### src/rtl/serial_adder.sv
// serial_adder: bit-serial unsigned adder with valid/ready handshakes.
// Operands are captured in parallel, then summed LSB-first, one full-adder
// slice per clock, with the carry held in a flip-flop between slices.
module serial_adder #(
  parameter int WIDTH = 8
) (
  input  logic             clk,
  input  logic             rst,
  input  logic             in_valid,
  output logic             in_ready,
  input  logic [WIDTH-1:0] a,
  input  logic [WIDTH-1:0] b,
  input  logic             ci,
  output logic             out_valid,
  input  logic             out_ready,
  output logic [WIDTH-1:0] sum,
  output logic             co,
  output logic             busy
);

  localparam int CW = (WIDTH > 1) ? $clog2(WIDTH) : 1;
  localparam logic [CW-1:0] LAST_BIT = CW'(WIDTH - 1);

  typedef enum logic [1:0] {
    IDLE = 2'd0,
    RUN  = 2'd1,
    DONE = 2'd2
  } state_t;

  state_t           state_q, state_d;
  logic [WIDTH-1:0] aSh_q, aSh_d;
  logic [WIDTH-1:0] bSh_q, bSh_d;
  logic [WIDTH-1:0] sumSh_q, sumSh_d;
  logic [WIDTH-1:0] sum_q, sum_d;
  logic             carry_q, carry_d;
  logic             co_q, co_d;
  logic [CW-1:0]    cnt_q, cnt_d;

  logic             sBit;
  logic             cBit;
  logic [WIDTH-1:0] sumShifted;

  // One full-adder slice over the current LSBs and the held carry.
  always_comb begin
    sBit       = aSh_q[0] ^ bSh_q[0] ^ carry_q;
    cBit       = (aSh_q[0] & bSh_q[0]) | (bSh_q[0] & carry_q) | (carry_q & aSh_q[0]);
    sumShifted = {sBit, sumSh_q[WIDTH-1:1]};
  end

  // State and datapath registers; reset clears everything and aborts any operation.
  always_ff @(posedge clk) begin
    if (rst) begin
      state_q <= IDLE;
      aSh_q   <= '0;
      bSh_q   <= '0;
      sumSh_q <= '0;
      sum_q   <= '0;
      carry_q <= 1'b0;
      co_q    <= 1'b0;
      cnt_q   <= '0;
    end else begin
      state_q <= state_d;
      aSh_q   <= aSh_d;
      bSh_q   <= bSh_d;
      sumSh_q <= sumSh_d;
      sum_q   <= sum_d;
      carry_q <= carry_d;
      co_q    <= co_d;
      cnt_q   <= cnt_d;
    end
  end

  // Next-state: capture in IDLE, shift one slice per RUN cycle, publish on the last slice.
  always_comb begin
    state_d = state_q;
    aSh_d   = aSh_q;
    bSh_d   = bSh_q;
    sumSh_d = sumSh_q;
    sum_d   = sum_q;
    carry_d = carry_q;
    co_d    = co_q;
    cnt_d   = cnt_q;
    case (state_q)
      IDLE: begin
        if (in_valid) begin
          aSh_d   = a;
          bSh_d   = b;
          carry_d = ci;
          cnt_d   = '0;
          state_d = RUN;
        end
      end
      RUN: begin
        aSh_d   = {1'b0, aSh_q[WIDTH-1:1]};
        bSh_d   = {1'b0, bSh_q[WIDTH-1:1]};
        sumSh_d = sumShifted;
        carry_d = cBit;
        cnt_d   = cnt_q + CW'(1);
        if (cnt_q == LAST_BIT) begin
          sum_d   = sumShifted;
          co_d    = cBit;
          state_d = DONE;
        end
      end
      DONE: begin
        if (out_ready) begin
          state_d = IDLE;
        end
      end
      default: begin
        state_d = IDLE;
      end
    endcase
  end

  // Outputs depend only on registered state, never on in_valid/out_ready.
  always_comb begin
    in_ready  = (state_q == IDLE);
    busy      = (state_q == RUN);
    out_valid = (state_q == DONE);
    sum       = sum_q;
    co        = co_q;
  end

endmodule

### config.mk
export PLATFORM = ihp-sg13g2
export DESIGN_NAME = serial_adder
export DESIGN_NICKNAME = d
export VERILOG_FILES = /design/src/rtl/serial_adder.sv
export SDC_FILE = /design/constraint.sdc
export NUM_CORES = 1
export LEC_CHECK = 0
export BUFFER_PORTS_ARGS = -buffer_cell sg13g2_buf_2
export CAP_MARGIN = 20
export CORE_ASPECT_RATIO = 0.75
export CORE_MARGIN = 20
export CORE_UTILIZATION = 56
export CTS_CLUSTER_DIAMETER = 40
export DETAILED_ROUTE_END_ITERATION = 10
export PLACE_DENSITY_LB_ADDON = 0.08
export SYNTH_ARGS = -nofsm -noshare
export SYNTH_HDL_FRONTEND = slang
export SYNTH_SLANG_ARGS = --single-unit
### constraint.sdc
create_clock -name clk -period 0.95 [get_ports clk]
set_input_delay 0.0475 -clock clk [delete_from_list [all_inputs] [get_ports clk]]
set_output_delay 0.0475 -clock clk [all_outputs]
set_load 0.01 [all_outputs]
==> results by group, run 1 <==
Outcome
  – Status: complete, no violations

Worst setup path
  – Worst r2r src: state_q[0]
  – Crit Path Category: flip-flop to flip-flop
  – Reg2reg end: sum[1]
  – Critical path required time: 1.04 ns
  – WP data arrival: 1.00 ns
  – CP endpoint kind: flip-flop
  – CP Launch Type: flip-flop
  – Crit path launch: state_q[0]
  – Flop2flop setup slack: 0.04 ns
  – Register-to-Register Path Depth: 6
  – Crit path max fanout: 8

Global routing
  – Initial antenna violation count: 0
  – Largest net degree at the start of global routing: 9
  – Grt ovf: 0
  – Vias in the first global route: 1564
  – First-pass GRT wire length: 9140 um
  – GRT Overall Usage: 5.96%

Synth
  – Avg Cell Area, Syn: 17.5 um^2
  – Synth warn: 1
  – Yosys top cell area share: 54.9%
  – Sequential-to-total area share from yosys stat: 54.9%
  – Synth Cell Area: 0.00339 mm^2
  – Cell taking the most area after synthesis: dfrbpq_1
  – Synthesis-stage register bit count: 38
  – Synth area leaders: dfrbpq_1, mux2_1, nor2_1, nand2_1, a21oi_1
  – Cells after Synth: 194
  – Distinct cells, synth: 24

Timing
  – Max Slew Vio Count: 0
  – Clk_skew: 0.00400 ns
  – F_max: 1.10 GHz
  – Max-fanout violation count: 0
  – Fin crit period: 0.908 ns
  – Setup Viol. Count Final: 0
  – Hold slack: 0.0175 ns
  – Hold Fails Final Rpt: 0
  – Max-slew headroom: 92.0%
  – Worst slew pin tran: 0.200 ns
  – Final period util: 95.6%

Die
  – I/O pin cnt: 33
  – Die span in y: 107 um
  – Tap cells: 0
  – Starting density of the core: 59.1%
  – Cell Rows: 17
  – Die ar.: 0.0139 mm^2
  – Core ar.: 0.00574 mm^2
  – Die W: 130 um

Cells and area
  – Most common cell after layout, fill and taps aside: buf_2
  – Syn-to-layout area delta: 27.0%
  – Fin nets: 316
  – Fin util: 75.1%
  – Share of cells above drive strength 1: 23.7%
  – FILL cells: 275
  – ANT cells: 0
  – Most frequent cells in the layout: buf_2, tiehi, nor2_1

Hold path
  – Min-delay src: rst
  – Hold WC Path Type: primary input to flip-flop
  – Hold Path Stages: 2
  – WHS Endpoint: aSh_q[5]

Placed design
  – GPL Wtd Cong: 0.508
  – Detailed placement HPWL: 4390 um
  – Port Buffers: 32

Drt
  – WL per Instance: 19.4 um
  – Via count: 1508
  – Post-DRT Antenna Nets: 0
  – Vias per inst: 5.11
  – DRT Pass-1 Iters: 4
  – 1st-iter DRT viols: 34
  – WL final: 5730 um
  – Drt drc: 0

Clocking
  – CTS Buf Count: 9
  – Max Root-Sink Buffers: 2
  – CTS tree: built
  – H-tree depth: 3
  – Worst-skew pair later-pin latency: 0.22 ns
  – Clock Pin Slew Worst Setup and Hold Paths: 0.04 ns
  – Clock sink count: 38
  – CTS root buf: buf_4

Run
  – Max-cap violations: 0

Power and ir drop
  – Pwr Total: 3.27 mW
  – Leak: 110 nW
  – Worst VDD drop: 7.32 mV
  – Power Density: 758 mW/mm^2
-- routing by layer --
metal | up-vias | GRT usage [%] | part of all wire, % | routed length [um]
Metal5 | - | 0 | 0.035 | 2
Metal4 | 2 | 0 | 0.49 | 28
Metal3 | 14 | 9.86 | 45 | 2560
Metal2 | 652 | 14.8 | 55 | 3150
Metal1 | 840 | - | - | -
-- flip-flops by register name, summed over array words and instances (netlist names) --
name and flops:
co 1, sumSh_q 7, aSh_q 8, state_q 2, cnt_q 3, bSh_q 8
carry_q 1, sum 8
-- worst max-delay path, stage by stage (launching register included) --
cell and delay [ns]:
dfrbpq_2 0.21, nand4_1 0.16, buf_2 0.12, nor2_2 0.07, buf_8 0.09, nand2_2 0.05
a21oi_1 0.08
-- stage by stage --
stage / cells / TNS [ns] / setup slack (ns) / cell area, um^2
2_1_floorplan: 231 / 0 / 0.0862 / 3660
6_report: 295 / 0 / 0.0418 / 4310
5_1_grt: 295 / -0.00767 / -0.00436 / 4310
4_1_cts: 292 / 0 / 0.00609 / 4190
3_3_place_gp: 278 / 0 / 0.00485 / 3980
3_5_place_dp: 278 / -0.0497 / -0.0385 / 3980
-- layout make-up --
| cell class | count | area (um^2) | area share, % |
|---|---|---|---|
| Clock inverter | 2 | 10.9 | 0.253 |
| Sequential cell | 38 | 1870 | 43.3 |
| Clock buffer | 9 | 131 | 3.03 |
| Tie cell | 38 | 276 | 6.40 |
| Inverter | 3 | 21.8 | 0.505 |
| Timing Repair Buffer | 64 | 633 | 14.7 |
| Multi-Input combinational cell | 141 | 1370 | 31.8 |
-- synthesized netlist by cell type --
cell type and n:
buf_1 4, buf_8 2, and3_1 1, a21o_1 1
buf_16 1, nor3_1 13, nand4_1 1, nand2_1 33
inv_1 2, o21ai_1 3, a21oi_1 21, and2_1 1
nor3_2 1, a22oi_1 4, inv_2 1, tiehi 1
buf_2 2, nor2_1 38, xnor2_1 2, mux2_1 16
nor2_2 3, buf_4 2, nand2b_1 3, dfrbpq_1 38
-- where the power goes --
group	switching, mW	internal (mW)	total, mW
Clock	0.353	0.353	0.706
Combinational	0.143	0.142	0.285
Sequential	0.0290	2.25	2.28
Total	0.524	2.74	3.27
-- how the worst max path moves through the flow --
stage	end	slack [ns]	cells past startpoint
CTS	sum[3]	0.006	5
global placement	carry_q	0.005	6
finish	sum[1]	0.04	6
detailed placement	bSh_q[1]	-0.04	5
floorplan	bSh_q[4]	0.09	6
global route	sum[3]	-0.004	6
-- timing repair --
action | CTS | global route
setup buffers | 1 | 2
cloned | 0 | 0
pin swaps | 2 | 2
gates resized for setup | 7 | 14
endpoints found under the hold margin | 2 | 1
endpoints found under the setup margin | 10 | 27
hold buffers | 2 | 1
-- cell families after synthesis --
family | synth area share (%)
AND/OR/NAND/NOR | 21.9
flip-flops | 54.9
AO/OA/AOI/OAI | 8.08
multiplexers | 8.56
buffers and inverters | 5.51
XOR/XNOR | 0.856
other | 0.214
No activity file was read; power rests on OpenSTA's default activity.
==> run 2: changes to the inputs <==
GPL_ROUTABILITY_DRIVEN = 0   (was unset)
GPL_TIMING_DRIVEN = 0   (was unset)
==> results by group, run 2 (synthesis results as in run 1) <==
Global routing
  – First-pass GRT wire length: 10100 um
  – Grt ovf: 0
  – Largest net degree at the start of global routing: 9
  – GRT Overall Usage: 6.53%
  – Initial antenna violation count: 0
  – Vias in the first global route: 1703

Worst setup path
  – CP Launch Type: flip-flop
  – Critical path required time: 1.05 ns
  – Crit-path slowest cell: dfrbpq_2
  – Crit Path Category: flip-flop to flip-flop
  – Most common cell on crit path: buf_16
  – Crit path max fanout: 8
  – WP data arrival: 1.05 ns
  – CP Cell Sequence: nand2b_1 > buf_8 > buf_16 > buf_16 > mux2_1 > nor2_2 > nor3_2
  – CP endpoint kind: flip-flop
  – CP peak stage delay: 0.21 ns

Clocking
  – CTS Buf Count: 9
  – CTS tree: built
  – Clock sink count: 38
  – Max Root-Sink Buffers: 2
  – Clock Pin Slew Worst Setup and Hold Paths: 0.04 ns
  – Worst-skew pair later-pin latency: 0.22 ns
  – H-tree depth: 3
  – CTS root buf: buf_4

Cells and area
  – ANT cells: 0
  – Fin nets: 324
  – Fin util: 82.8%
  – Most frequent cells in the layout: buf_2, tiehi, nor2_1, dfrbpq_1, nand2_2
  – Share of cells above drive strength 1: 38.6%
  – Final instance area: 0.00475 mm^2
  – Syn-to-layout area delta: 40.1%
  – Most common cell after layout, fill and taps aside: buf_2

Drt
  – Vias per inst: 5.20
  – WL per Instance: 22.1 um
  – Drt drc: 0
  – WL Metal3: 2780 um
  – 1st-iter DRT viols: 71
  – DR top layer: Metal4
  – Post-DRT Antenna Nets: 0
  – WL final: 6710 um
  – Via count: 1576
  – Metal4 WL post-DR: 126 um
  – DRT Pass-1 Iters: 4
  – Metal2 Wirelength: 3800 um

Timing
  – Final WS setup: -0.00947 ns
  – Max-fanout violation count: 0
  – Fin crit period: 0.959 ns
  – Max Slew Vio Count: 0
  – Worst slew pin tran: 0.225 ns
  – RSZ-0062 raised after global routing: yes
  – Max-slew headroom: 91.0%
  – Setup Viol. Count Final: 6
  – Hold Fails Final Rpt: 0
  – Hold slack: 0.0167 ns
  – Clk_skew: 0.00440 ns
  – Final period util: 101%
  – F_max: 1.04 GHz

Hold path
  – Hold WC Path Type: primary input to flip-flop

Placed design
  – Detailed placement HPWL: 4460 um
  – Port Buffers: 31
  – Placed Area: 0.00401 mm^2

Power and ir drop
  – Leak: 98.2 nW
  – Power Density: 708 mW/mm^2
  – Worst VDD drop: 4.46 mV
  – Pwr Total: 3.36 mW

Die
  – I/O pin cnt: 33
  – Tap cells: 0
  – Starting density of the core: 59.1%
  – Die ar.: 0.0139 mm^2
  – Die W: 130 um
  – Core ar.: 0.00574 mm^2
  – Die span in y: 107 um
  – Cell Rows: 17

Outcome
  – Failing checks: negative setup slack
  – Status: complete, but fails checks

Run
  – Max-cap violations: 0
==> run 2: cell types whose count changed in the layout (fill, tap and decap cells not counted), moves of 3 or more <==
cell / before / now
buf_8: 2 / 9
nor3_1: 11 / 5
buf_16: 0 / 3
a21oi_2: 0 / 9
a21oi_1: 21 / 12
nand2_1: 32 / 13
nor2_2: 4 / 8
nor2_1: 37 / 33
nor3_2: 3 / 9
nand2_2: 1 / 20
==> run 2: layout make-up <==
| type | instances | area (um^2) |
|---|---|---|
| Sequential cell | 38 | 1870 |
| Multi-Input combinational cell | 141 | 1540 |
| Fill cell | 214 | 985 |
| Timing Repair Buffer | 61 | 717 |
| Tie cell | 38 | 276 |
| Buffer | 11 | 178 |
| Clock buffer | 9 | 131 |
| Inverter | 3 | 30.8 |
| Clock inverter | 2 | 10.9 |
==> run 2: power by group <==
part / switching [mW] / internal [mW]
registers: 0.0345 / 2.25
clock network: 0.354 / 0.353
logic: 0.180 / 0.195
total: 0.568 / 2.80
==> run 2: per-layer routing <==
metal / GRT usage (%) / up-vias
Metal2: 16.7 / 687
Metal3: 10.4 / 29
Metal4: 0.0722 / 0
Metal5: 0 / -
Metal1: - / 860
==> run 2: path summary, 6_finish.rpt <==
path,startpoint,to,slack (ns),cells after the start
min reg2reg,sum[0],sum[0],0.29,2
min,b[7],bSh_q[7],0.02,3
max,state_q[1],aSh_q[0],-0.009,7
max reg2reg,state_q[1],aSh_q[0],-0.009,7
==> run 2: repair_timing <==
action	in CTS	in global routing
hold endpoints to repair	3	0
setup buffers	12	6
hold buffers	2	0
setup endpoints to repair	37	35
gates resized for setup	18	60
pin swaps	3	11
==> run 2: through the flow <==
step	worst slack (ns)	TNS [ns]	cells
2_1_floorplan	0.0862	0	231
3_3_place_gp	-0.0412	-0.376	262
3_5_place_dp	-0.371	-6.90	272
4_1_cts	-0.0319	-0.136	297
5_1_grt	-0.0622	-0.862	303
6_report	-0.00947	-0.0195	303
==> run 2: worst max-delay path: cells and delay by family, from the launching register on <==
kind	cells	cell delay [ns]
buf+inv	3	0.25
simple gates	3	0.24
mux	1	0.14
flops	1	0.21
==> run 3: changes to the inputs <==
CORE_UTILIZATION = 50   (was 56)
==> results by group, run 3 (synthesis results as in run 1) <==
Die
  – Die ar.: 0.0150 mm^2
  – I/O pin cnt: 33
  – Tap cells: 0
  – Cell Rows: 18
  – Die span in y: 111 um
  – Core ar.: 0.00643 mm^2
  – Starting density of the core: 52.7%
  – Die W: 135 um

Drt
  – WL final: 6230 um
  – Metal4 WL post-DR: 66 um
  – DRT Pass-1 Iters: 4
  – WL per Instance: 20.4 um
  – Post-DRT Antenna Nets: 0
  – 1st-iter DRT viols: 39
  – WL Metal3: 2800 um
  – Drt drc: 0
  – Via count: 1528
  – Metal2 Wirelength: 3360 um
  – Vias per inst: 5.01

Cells and area
  – Final instance area: 0.00465 mm^2
  – Syn-to-layout area delta: 37.0%
  – Fin util: 72.2%
  – ANT cells: 0
  – Share of cells above drive strength 1: 27.2%
  – Multi-input gate area: 0.00143 mm^2
  – Register area: 0.00187 mm^2
  – Most common cell after layout, fill and taps aside: tiehi
  – Final non-filler cell total: 305
  – Fin nets: 326
  – FILL cells: 291
  – Most frequent cells in the layout: tiehi, dfrbpq_1, nor2_1, buf_2, nand2_1

Timing
  – Final period util: 99.0%
  – Clk_skew: 0.00727 ns
  – Setup Viol. Count Final: 0
  – F_max: 1.06 GHz
  – Max-fanout violation count: 0
  – RSZ-0062 raised after global routing: yes
  – Max-slew headroom: 91.4%
  – Hold slack: 0.0214 ns
  – TNS Setup: 0 ns
  – Worst slew pin tran: 0.215 ns
  – Fin crit period: 0.940 ns
  – Hold Fails Final Rpt: 0
  – Max Slew Vio Count: 0

Worst setup path
  – Critical path required time: 1.04 ns
  – Crit path max fanout: 8
  – CP Launch Type: flip-flop
  – CP endpoint kind: flip-flop
  – WP data arrival: 1.03 ns
  – Crit Path Category: flip-flop to flip-flop

Clocking
  – Clock sink count: 38
  – Max Root-Sink Buffers: 2
  – Clock Pin Slew Worst Setup and Hold Paths: 0.04 ns
  – CTS root buf: buf_4
  – H-tree depth: 3
  – Worst-skew pair later-pin latency: 0.23 ns
  – CTS tree: built
  – CTS Buf Count: 9

Placed design
  – Port Buffers: 31
  – Detailed placement HPWL: 4440 um
  – DP Cell Count: 272
  – Placed Area: 0.00401 mm^2

Power and ir drop
  – Power Density: 723 mW/mm^2
  – Worst VDD drop: 7.33 mV
  – Leak: 144 nW

Hold path
  – Hold WC Path Type: primary input to flip-flop

Global routing
  – First-pass GRT wire length: 9640 um
  – GRT Overall Usage: 5.88%
  – Largest net degree at the start of global routing: 9
  – Grt ovf: 0
  – Initial antenna violation count: 0
  – Vias in the first global route: 1638

Outcome
  – Status: complete, no violations

Run
  – Max-cap violations: 0
run 3: per-layer routing:
layer | vias up | part of all wire (%) | track usage (%)
Metal5 | - | 0 | 0
Metal2 | 650 | 54 | 13.9
Metal4 | 0 | 1.1 | 0
Metal1 | 858 | - | -
Metal3 | 20 | 45 | 10.1
run 3: stage by stage:
step | setup slack [ns] | total power [mW]
4_1_cts | -0.00239 | 3.33
6_report | 0.00985 | 3.36
5_1_grt | -0.0567 | 3.49
2_1_floorplan | 0.0862 | 2.49
3_5_place_dp | -0.371 | 2.57
3_3_place_gp | -0.0580 | 2.56
run 3: layout make-up:
| class | instances | area share, % |
|---|---|---|
| Sequential cell | 38 | 40.2 |
| Multi-Input combinational cell | 141 | 30.8 |
| Timing Repair Buffer | 63 | 15.2 |
| Tie cell | 38 | 5.94 |
| Buffer | 11 | 3.83 |
| Clock buffer | 9 | 2.81 |
| Inverter | 3 | 1.02 |
| Clock inverter | 2 | 0.234 |
run 3: critical path: stages (launching register included):
cell	delay, ns
dfrbpq_2	0.20
nand2b_1	0.11
buf_8	0.10
buf_16	0.07
buf_16	0.08
mux2_1	0.13
nor2_1	0.04
nor3_2	0.07
run 3: worst paths after layout:
| kind | depth (start not counted) | to | slack, ns | startpoint |
|---|---|---|---|---|
| hold / removal | 3 | state_q[1] | 0.02 | out_ready |
| setup / recovery | 7 | aSh_q[3] | 0.01 | state_q[1] |
| setup reg to reg | 7 | aSh_q[3] | 0.01 | state_q[1] |
| hold reg to reg | 2 | sum[3] | 0.30 | sum[3] |
run 3: power breakdown:
part	internal, mW	switching (mW)
clock network	0.353	0.363
logic	0.199	0.169
registers	2.25	0.0293
total	2.80	0.561
run 3: repair_timing:
item | in CTS | in global routing
setup buffers | 9 | 10
setup endpoints to repair | 36 | 26
resized for setup | 24 | 24
pin swaps | 3 | 4
hold buffers | 2 | 1
hold endpoints to repair | 3 | 1
